## src/rtl/gs_pkg.sv

```systemverilog
// Shared constants, FSM state type and helpers for the minifloat Goldschmidt sequencer.
// Minifloat format: {sign[7], exp[6:3] bias 7, frac[2:0] with hidden 1}.
package gs_pkg;

    localparam int SIGN_BIT = 7;
    localparam int EXP_MSB  = 6;
    localparam int EXP_LSB  = 3;
    localparam int FRAC_W   = 3;

    localparam logic [7:0] ONE_VAL      = 8'h38;
    localparam logic [6:0] MAX_FRAC_VAL = 7'h7F;

    // Denominator values treated as "close enough" to 1.0
    localparam logic [7:0] CVG_VAL_0 = 8'h38;
    localparam logic [7:0] CVG_VAL_1 = 8'h37;
    localparam logic [7:0] CVG_VAL_2 = 8'h36;
    localparam logic [7:0] CVG_VAL_3 = 8'h34;

    typedef enum logic [1:0] {
        IDLE = 2'd0,
        ITER = 2'd1,
        DONE = 2'd2
    } gs_state_e;

    function automatic logic is_converged(input logic [7:0] c);
        return (c == CVG_VAL_0) || (c == CVG_VAL_1) ||
               (c == CVG_VAL_2) || (c == CVG_VAL_3);
    endfunction

endpackage

```

## src/rtl/gs_seed_rom.sv

```systemverilog
// Reciprocal seed exponent lookup for the Goldschmidt divider.
// Exponents outside the table return 4'b0000, which the sequencer treats as a range error.
module gs_seed_rom
    import gs_pkg::*;
(
    input  logic [3:0] i_exp,
    output logic [3:0] o_seed
);

    // Seed exponent roughly mirrors the divisor exponent around the bias.
    always_comb begin
        o_seed = 4'b0000;
        case (i_exp)
            4'b0111: o_seed = 4'b0111;
            4'b1000: o_seed = 4'b0110;
            4'b1001: o_seed = 4'b0101;
            4'b1010: o_seed = 4'b0100;
            4'b0110: o_seed = 4'b1000;
            4'b0101: o_seed = 4'b1001;
            4'b0100: o_seed = 4'b1010;
            default: o_seed = 4'b0000;
        endcase
    end

endmodule

```

## src/rtl/gs_iter_seq.sv

```systemverilog
// Sequential Goldschmidt divider controller reusing one combinational iteration stage.
// Build option GS_EARLY_EXIT_EN: when defined, exits as soon as the denominator converges.
module gs_iter_seq
    import gs_pkg::*;
#(
    parameter int MAX_ITER = 3
) (
    input  logic       clk,
    input  logic       rst,
    input  logic       in_valid,
    output logic       in_ready,
    input  logic [7:0] in_a,
    input  logic [7:0] in_b,
    output logic [7:0] it_a,
    output logic [7:0] it_b,
    output logic [7:0] it_xi,
    input  logic [7:0] it_c,
    input  logic [7:0] it_d,
    input  logic [7:0] it_xinew,
    output logic       out_valid,
    input  logic       out_ready,
    output logic [7:0] out_q,
    output logic [2:0] out_iters,
    output logic       out_cvg,
    output logic       out_dz,
    output logic       out_rng
);

    localparam logic [2:0] MAX_ITER_C = 3'(MAX_ITER);

    gs_state_e  r_state;
    logic [2:0] r_cnt;
    logic       r_in_ready;
    logic       r_out_valid;
    logic [7:0] r_out_q;
    logic [2:0] r_out_iters;
    logic       r_out_cvg;
    logic       r_out_dz;
    logic       r_out_rng;
    logic [7:0] r_it_a;
    logic [7:0] r_it_b;
    logic [7:0] r_it_xi;

    logic [3:0] w_seed;
    logic [2:0] w_next_cnt;
    logic       w_cvg;
    logic       w_exit;
    logic       w_accept;

    gs_seed_rom u_seed_rom (
        .i_exp  (in_b[EXP_MSB:EXP_LSB]),
        .o_seed (w_seed)
    );

    assign w_accept   = in_valid && r_in_ready;
    assign w_next_cnt = r_cnt + 3'd1;
    assign w_cvg      = is_converged(it_c);

`ifdef GS_EARLY_EXIT_EN
    assign w_exit = w_cvg || (w_next_cnt == MAX_ITER_C);
`else
    assign w_exit = (w_next_cnt == MAX_ITER_C);
`endif

    // Controller FSM: accept, iterate through the stage, hold result until consumed.
    always_ff @(posedge clk) begin
        if (rst) begin
            r_state     <= IDLE;
            r_cnt       <= 3'd0;
            r_in_ready  <= 1'b1;
            r_out_valid <= 1'b0;
            r_out_q     <= 8'h00;
            r_out_iters <= 3'd0;
            r_out_cvg   <= 1'b0;
            r_out_dz    <= 1'b0;
            r_out_rng   <= 1'b0;
            r_it_a      <= 8'h00;
            r_it_b      <= 8'h00;
            r_it_xi     <= 8'h00;
        end else begin
            case (r_state)
                IDLE: begin
                    if (w_accept) begin
                        r_in_ready <= 1'b0;
                        r_out_cvg  <= 1'b0;
                        r_out_dz   <= 1'b0;
                        r_out_rng  <= 1'b0;
                        if (in_b == 8'h00) begin
                            r_out_q     <= {in_a[SIGN_BIT] ^ in_b[SIGN_BIT], MAX_FRAC_VAL};
                            r_out_dz    <= 1'b1;
                            r_out_iters <= 3'd0;
                            r_out_valid <= 1'b1;
                            r_state     <= DONE;
                        end else if (in_a == 8'h00) begin
                            r_out_q     <= 8'h00;
                            r_out_iters <= 3'd0;
                            r_out_valid <= 1'b1;
                            r_state     <= DONE;
                        end else if (w_seed == 4'b0000) begin
                            r_out_q     <= 8'h00;
                            r_out_rng   <= 1'b1;
                            r_out_iters <= 3'd0;
                            r_out_valid <= 1'b1;
                            r_state     <= DONE;
                        end else begin
                            // Stage inputs only move on a real division so specials leave them intact.
                            r_it_a  <= in_a;
                            r_it_b  <= in_b;
                            r_it_xi <= {1'b0, w_seed, {FRAC_W{1'b0}}};
                            r_cnt   <= 3'd0;
                            r_state <= ITER;
                        end
                    end
                end
                ITER: begin
                    r_cnt <= w_next_cnt;
                    if (w_exit) begin
                        r_out_q     <= it_d;
                        r_out_iters <= w_next_cnt;
                        r_out_cvg   <= w_cvg;
                        r_out_valid <= 1'b1;
                        r_state     <= DONE;
                    end else begin
                        r_it_xi <= it_xinew;
                    end
                end
                DONE: begin
                    if (out_ready) begin
                        r_out_valid <= 1'b0;
                        r_in_ready  <= 1'b1;
                        r_state     <= IDLE;
                    end
                end
                default: begin
                    r_out_valid <= 1'b0;
                    r_in_ready  <= 1'b1;
                    r_state     <= IDLE;
                end
            endcase
        end
    end

    assign in_ready  = r_in_ready;
    assign out_valid = r_out_valid;
    assign out_q     = r_out_q;
    assign out_iters = r_out_iters;
    assign out_cvg   = r_out_cvg;
    assign out_dz    = r_out_dz;
    assign out_rng   = r_out_rng;
    assign it_a      = r_it_a;
    assign it_b      = r_it_b;
    assign it_xi     = r_it_xi;

endmodule

```

## config.mk

```make
export PLATFORM = asap7
export DESIGN_NAME = gs_iter_seq
export DESIGN_NICKNAME = d
export VERILOG_FILES = /design/src/rtl/gs_pkg.sv /design/src/rtl/gs_seed_rom.sv /design/src/rtl/gs_iter_seq.sv
export SDC_FILE = /design/constraint.sdc
export NUM_CORES = 1
export LEC_CHECK = 0
export BUFFER_PORTS_ARGS = -buffer_cell BUFx2_ASAP7_75t_R
export CORE_MARGIN = 1
export CORE_UTILIZATION = 50
export CORNER = TC
export CTS_BUF_LIST = BUFx2_ASAP7_75t_R
export DETAILED_ROUTE_END_ITERATION = 7
export PLACE_DENSITY = 0.78
export SLEW_MARGIN = 5
export SYNTH_ARGS = -nofsm -noshare
export SYNTH_HDL_FRONTEND = slang
export SYNTH_SLANG_ARGS = --single-unit
```

## constraint.sdc

```tcl
# times in ps, capacitances in fF
create_clock -name clk -period 310 [get_ports clk]
set_input_delay 62 -clock clk [delete_from_list [all_inputs] [get_ports clk]]
set_output_delay 62 -clock clk [all_outputs]
set_load 2 [all_outputs]
```

==> metrics.cfg, run 1 <==
[outcome]
outcome = complete, no violations

[clock_network]
clockBufferDepth = 2
clock_tree_from_tritoncts = built
cts_stage_hold_buffer_count = 0
cts_resized = 0
clock_tree.htree_level_count = 2
cts_post_setup_buffers_inserted = 0
cts_inserted_buffers = 5
clkLatencyLatePin_ps = 55
clk_transition_reported_paths_ps = 40
clock-root-buffer = BUFx2
tritoncts_num_sinks = 45

[layout]
design.final.nets = 405
antenna_cells_inserted = 0
layout_commonest_cell = BUFx2
area_growth_pct = 22.34
final_layout_size_suffix_gt1_share_pct = 44.75
final_cell_mix = BUFx2, INVx1, DFFHQNx1
num-fill-cells = 380

[worst_hold_path]
holdCritPathClass = in2reg
min_delay_path_depth = 3

[synth]
postSynthAreaPerCell_um2 = 0.1258
yosys-top-cells-area = DFFHQNx1, OA211x2, INVx1
synth_largest_area_cell = DFFHQNx1
synth-warning-count = 1
yosys.area.top_type_share_pct = 37.52
synth.distinct_cells = 33
synthesis.nets = 322
commonest_register_cell_after_synthesis = DFFHQNx1
synth-seq-area-share_pct = 37.52
share_of_flip_flops_with_an_asynchronous_set_or_reset_pct = 0
synth.cell_area_um2 = 34.98
synth_seq_cells = 45
syn-instance-count = 278

[power_and_ir_drop]
internal_power_mw = 0.2834
p_leak_nw = 38.20
p_comb_share_pct = 31.6
share_clk_of_total_power_pct = 19.0
net-switching-power_mw = 0.1335
seq_power_share_pct = 49.4
powerDensity_nw_per_um2 = 9743
ir_worst_vdd_uv = 2642
post-layout-total-power_mw = 0.4169
switching_share_pct = 32.02

[timing]
timing.final.crit_share_pct = 90.61
maxClockFrequency_ghz = 3.560
totalNegativeSetupSlack_ps = 0
finalHoldViolations = 0
timing_max_transition_violations_final = 0
rsz0062_at_grt = false
setup_viol = 0
fin_crit_ps = 280.9
slew_headroom_pct = 70.56
fin_worst_skew_ps = 5.181
max_slew.worst_pin.slew_ps = 94.22

[placed_design]
dp_hpwl_um = 556.1
placement.io_buffers = 83
finalWeightedCongestion = 0.5171

[route]
post_drt_via_cell_ratio = 6.528
drtAntennaViolNets = 0
route.m4.wl_um = 64
remaining_drc_errors = 0
wl_m2_um = 285
first_pass_iteration_count_of_the_detailed_router = 4
post_drt_wl_per_cell_um = 1.668
sum_of_m3_wire_segment_lengths_after_detailed_routing_um = 307
count_of_routing_violations_after_the_opening_detailed_route_iteration = 58
totalWireLength_um = 704
via_count = 2755

[critical_path]
arrival_time_at_the_worst_endpoint_ps = 322
path_delay_family = simple AND/OR/NAND/NOR gates
timing.setup.critical_path_class = reg2reg
cp_num_cells = 5
critical_path.max_stage_delay_ps = 91
worst-path-buf-inv = 1
start_kind = flip-flop
crit_slowest_cell = DFFHQNx1
r2r.worst_path.cells = 5
crit_fanout = 9
setup.worst_path.end_class = flip-flop
cp.required_ps = 351
path_cells = INVx3 > NAND2x1 > NOR2x1 > OR4x1 > OAI21x1

[global_routing]
pin_count_of_the_biggest_net_entering_global_routing = 29
grt_remaining_overflow = 0
global_route.usage.total_pct = 8.066
first_global_vias = 2682
grt_pass1_wl_mm = 1.155

[job]
max_cap_viol = 0

[floorplanning]
die_w_um = 10.36
initial_utilization_pct = 51.93
std_cell_rows = 30
core_area_um2 = 67.36
fp.dieArea_um2 = 107.4
floorplan.die.height_um = 10.36
pin_count = 84

-- cell families (layout without fill, tap and decap cells) --
group           Yosys count  count (layout)  share of synthesized area [%]
flops                    45              45                          37.52
compound gates           74              74                          27.30
xor+xnor                  3               3                          1.376
buf+inv                  74             158                          11.50
simple gates             82              82                          22.30
-- sequential cells by signal (all words and copies together), names as in the netlist --
name / count
it_a: 8
it_b: 8
it_xi: 8
out_q: 8
out_iters: 3
r_cnt: 3
r_state: 2
in_ready: 1
out_cvg: 1
out_dz: 1
out_rng: 1
out_valid: 1
-- routing by layer --
layer	vias up	part of all wire, %	track usage [%]
M1	1103	-	-
M2	1421	40	18.53
M3	179	44	14.93
M4	52	9.1	2.194
M5	0	6.7	3.907
M6	0	0	0
M7	-	0	0
-- Yosys cell counts (4+ instances only) --
| cell | n |
|---|---|
| AND3x1 | 15 |
| AND2x2 | 4 |
| BUFx2 | 10 |
| AO221x1 | 5 |
| AO32x1 | 4 |
| OAI21x1 | 7 |
| NAND2x1 | 10 |
| AOI21x1 | 13 |
| OR3x1 | 8 |
| NOR2x1 | 9 |
| DFFHQNx1 | 45 |
| OR2x2 | 18 |
| AO21x1 | 5 |
| AOI211x1 | 11 |
| OA211x2 | 24 |
| OR4x1 | 10 |
| INVx1 | 55 |
-- power by group through the flow --
| stage | Sequential [mW] | Combinational [mW] | Clock, mW |
|---|---|---|---|
| floorplan | 0.213 | 0.0989 | 0 |
| global placement | 0.214 | 0.131 | 0 |
| detailed placement | 0.214 | 0.132 | 0 |
| CTS | 0.206 | 0.133 | 0.0801 |
| global route | 0.207 | 0.139 | 0.0840 |
| finish | 0.206 | 0.132 | 0.0791 |
-- worst paths after layout --
check | slack (ps) | startpoint | endpoint
worst min-delay path | 30 | out_ready | r_state[1]
worst min register to register | 57 | out_q[1] | out_q[1]
worst max register to register | 29 | r_state[0] | it_xi[4]
worst max-delay path | 29 | r_state[0] | it_xi[4]
-- worst reg2reg max path, stage delays in order (launching register included) --
cell and delay, ps:
DFFHQNx1 91, INVx3 25, NAND2x1 45, NOR2x1 47
OR4x1 50, OAI21x1 10
-- cell type report --
type                       count  area [um2]  area share, %
clock buffer                   7      0.5103          1.193
clock inverter                 1     0.08748         0.2044
inverter                      58       2.595          6.065
multi-input combinational    159       17.83          41.67
sequential                    45       13.12          30.66
tap                           60       1.750          4.089
timing repair buffer          92       6.896          16.12
-- metrics by stage --
| step | hold WS (ps) | instance area [um2] | std cells | util [%] | setup WS [ps] |
|---|---|---|---|---|---|
| 6_report | 29.82 | 42.79 | 422 | 63.53 | 29.11 |
| 4_1_cts | 28.84 | 42.79 | 422 | 63.53 | 29.98 |
| 5_1_grt | 28.58 | 42.79 | 422 | 63.53 | 15.84 |
| 3_5_place_dp | 58.40 | 42.19 | 414 | 62.64 | 22.87 |
| 3_3_place_gp | 58.28 | 42.19 | 414 | 62.64 | 26.13 |
| 2_1_floorplan | 56.49 | 34.98 | 278 | - | 38.17 |
Power figures use the tool's default switching activity.
==> run 2: changes to the inputs <==
--- a/config.mk
+++ b/config.mk
@@ -5,12 +5,14 @@
 export SDC_FILE = /design/constraint.sdc
 export NUM_CORES = 1
 export LEC_CHECK = 0
+export ABC_AREA = 1
 export BUFFER_PORTS_ARGS = -buffer_cell BUFx2_ASAP7_75t_R
 export CORE_MARGIN = 1
 export CORE_UTILIZATION = 50
 export CORNER = TC
 export CTS_BUF_LIST = BUFx2_ASAP7_75t_R
 export DETAILED_ROUTE_END_ITERATION = 7
+export GPL_TIMING_DRIVEN = 0
 export PLACE_DENSITY = 0.78
 export SLEW_MARGIN = 5
 export SYNTH_ARGS = -nofsm -noshare
==> run 2 against run 1 <==
Net effect: sequential cell count stayed put; clock power shrank 5.1%; sequential power decreased by 4%; non-clock buffer count rose by 4; combinational power up 12%; design area up 9.3%; cell count grew 14%; power is 0.78% higher; worst setup slack worse by 15 ps; global-route usage rose by 0.28 points; clock-buffer cell count fell by 2; die area up 7.4%; largest power group unchanged.
==> metrics.cfg, run 2 <==
[clock_network]
cts_stage_hold_buffer_count = 0  ; unchanged
clock-root-buffer = BUFx2
cts_inserted_buffers = 5  ; unchanged
clkLatencyLatePin_ps = 56  ; about the same
clk_transition_reported_paths_ps = 42  ; about the same
clock_tree.htree_level_count = 2  ; unchanged
clockBufferDepth = 2  ; unchanged
tritoncts_num_sinks = 45  ; unchanged
clock_tree_from_tritoncts = built

[global_routing]
grt_use_m3_pct = 16.42  ; +1.5 points
pin_count_of_the_biggest_net_entering_global_routing = 14  ; -52%
first_global_vias = 2830  ; +5.5%
global_route.usage.total_pct = 8.343  ; +0.28 points
grt_pass1_wl_mm = 1.234  ; +6.8%
grt_remaining_overflow = 0  ; unchanged
m4_usage_pct = 3.407  ; +1.2 points
grt_use_m2_pct = 17.94  ; -0.59 points
busiest_layer = M2

[timing]
setup_viol = 0  ; unchanged
rsz0062_at_grt = false
fin_worst_skew_ps = 6.563  ; +1.383 ps
max_slew.worst_pin.slew_ps = 117.5  ; +23.31 ps
timing_max_transition_violations_final = 0  ; unchanged
maxClockFrequency_ghz = 3.384  ; -4.9%
fin_crit_ps = 295.5  ; +14.58 ps
timing.final.crit_share_pct = 95.31  ; +4.7 points
slew_headroom_pct = 63.27  ; -7.3 points
finalHoldViolations = 0  ; unchanged

[synth]
syn-instance-count = 328  ; +18%
synthesis.nets = 372  ; +16%
synth_most_common_cell = INVx1
postSynthAreaPerCell_um2 = 0.1164  ; -7.5%
yosys-top-cells-area = DFFHQNx1, AOI21x1, OAI21x1
synth.cell_area_um2 = 38.19  ; +9.2%
share_of_flip_flops_with_an_asynchronous_set_or_reset_pct = 0  ; unchanged
synth-warning-count = 1  ; unchanged
commonest_register_cell_after_synthesis = DFFHQNx1
synth_largest_area_cell = DFFHQNx1
synth_seq_cells = 45  ; unchanged
synth.top_cells.by_count = INVx1, DFFHQNx1, NAND2x1
yosys.area.top_type_share_pct = 34.36  ; -3.2 points
synth-seq-area-share_pct = 34.36  ; -3.2 points
synth.distinct_cells = 23  ; -30%

[floorplanning]
fp.dieArea_um2 = 115.3  ; +7.4%
floorplan.die.height_um = 10.74  ; +3.6%
pin_count = 84  ; unchanged
die_w_um = 10.74  ; +3.6%
std_cell_rows = 32  ; +6.7%
initial_utilization_pct = 50.83  ; -1.1 points
core_area_um2 = 75.12  ; +12%

[critical_path]
crit-reg2reg-capture = it_xi[7]
cp.required_ps = 357  ; +6 ps
critical_path.max_stage_delay_ps = 84  ; -7 ps
setup.reg_to_reg.worst_slack_ps = 15  ; -15 ps
path_cells = INVx3 > NAND2x2 > INVx3 > OAI21x1 > INVx2 > AOI21x1 > BUFx6f > AND2x2 > NOR2x1
arrival_time_at_the_worst_endpoint_ps = 343  ; +21 ps
crit_fanout = 10  ; +1
r2r.worst_path.cells = 9  ; +4
worst_r2r_startpoint = r_state[0]
start_kind = flip-flop
setup.worst_path.end_class = flip-flop
critical-path-top-cell-by-count = INVx3
worst-path-buf-inv = 4  ; +3
timing.setup.critical_path_class = reg2reg
path_delay_family = buffers and inverters
crit_slowest_cell = DFFHQNx2

[route]
count_of_routing_violations_after_the_opening_detailed_route_iteration = 39  ; -33%
post_drt_via_cell_ratio = 5.917  ; -9.4%
drtAntennaViolNets = 0  ; unchanged
post_drt_wl_per_cell_um = 1.524  ; -8.7%
first_pass_iteration_count_of_the_detailed_router = 3  ; -1
totalWireLength_um = 736  ; +4.5%
remaining_drc_errors = 0  ; unchanged
via_count = 2858  ; +3.7%

[job]
max_cap_viol = 0  ; unchanged

[power_and_ir_drop]
p_leak_nw = 40.54  ; +6.1%
post-layout-total-power_mw = 0.4202  ; +0.78%
ir_worst_vdd_uv = 2522  ; -4.6%
powerDensity_nw_per_um2 = 8986  ; -7.8%

[worst_hold_path]
min_to = out_dz
min_from = rst
min_delay_path_depth = 2  ; -1
holdCritPathClass = in2reg

[layout]
layout_commonest_cell = BUFx2
final_cell_mix = BUFx2, INVx1, NAND2x1, DFFHQNx1, AOI21x1
num-fill-cells = 453  ; +19%
finish.utilization_pct = 62.25  ; -1.3 points
finish.instance_area_um2 = 46.76  ; +9.3%
antenna_cells_inserted = 0  ; unchanged
final_layout_size_suffix_gt1_share_pct = 30.55  ; -14 points
instances_no_fill = 483  ; +14%
area_growth_pct = 22.45  ; about the same
design.final.nets = 462  ; +14%

[placed_design]
dp_hpwl_um = 603.9  ; +8.6%
cell_count_after_placement = 473  ; +14%
placement.io_buffers = 81  ; -2.4%
finalWeightedCongestion = 0.5504  ; +6.4%
post_dp_cell_area_um2 = 45.96  ; +8.9%

[outcome]
outcome = complete, no violations

==> run 2: cell count changes after synthesis, sizes merged, moves of 8 or more <==
cell and change:
OAI21 +28, OA211 -24, AOI211 -10, NOR2 +24, AND3 -8, OR2 -18, AO21 +16, OR4 -10
INV +9, AOI21 +25, NAND2 +34
==> run 2: how the worst max path moves through the flow <==
stage | from | end | cells past startpoint
finish | r_state[0] | it_xi[7] | 9
global route | r_state[0] | it_xi[6] | 9
CTS | r_state[0] | it_xi[3] | 9
detailed placement | in_b[5] | r_state[1] | 7
global placement | in_b[5] | r_state[1] | 7
floorplan | r_state[0] | r_state[1] | 7
==> run 2: layout make-up <==
cell class	count	area, um2	area share [%]
Buffer	13	1.166	2.495
Clock buffer	5	0.3645	0.7795
Timing Repair Buffer	83	6.138	13.13
Inverter	67	3.076	6.579
Clock inverter	3	0.1750	0.3742
Sequential cell	45	13.14	28.09
Multi-Input combinational cell	203	20.83	44.56
Tap cell	64	1.866	3.991
==> run 2: timing repair <==
action / in CTS / in global routing
gates resized for setup: 0 / 2
setup endpoints to repair: 6 / 12
setup buffers: 2 / 0
==> run 2: report_power, final <==
group / internal [mW] / switching (mW) / total, mW / leakage (nW)
combinational: 0.0565 / 0.0918 / 0.148 / 30.0
sequential: 0.191 / 0.00599 / 0.197 / 10.0
clock: 0.0191 / 0.0560 / 0.0751 / 0.495
==> run 2: logic make-up (layout without fill, tap and decap cells) <==
group                  Yosys count  count (layout)  synth area share (%)
AO/OA/AOI/OAI                  101             101                 29.52
AND/OR/NAND/NOR                101             101                 24.63
buffers and inverters           80             171                 11.07
flip-flops                      45              45                 34.36
XOR/XNOR                         1               1                0.4200
==> run 2: metal layers <==
| metal | part of all wire [%] | vias to the layer above | wire length, um |
|---|---|---|---|
| M1 | - | 1203 | - |
| M2 | 38 | 1454 | 279 |
| M3 | 46 | 151 | 340 |
| M4 | 9.8 | 50 | 72 |
| M5 | 6.0 | 0 | 44 |
| M6 | 0 | 0 | 0 |
| M7 | 0 | - | 0 |
==> run 2: per-stage QoR <==
| step | setup TNS [ps] | hold WS (ps) | setup WS, ps |
|---|---|---|---|
| after global placement | -25.97 | 60.00 | -6.805 |
| after floorplan | 0 | 56.60 | 25.30 |
| after global routing | 0 | 19.56 | 2.950 |
| after detailed placement | -70.65 | 59.28 | -10.50 |
| after CTS | 0 | 20.59 | 7.534 |
| final | 0 | 22.34 | 14.53 |
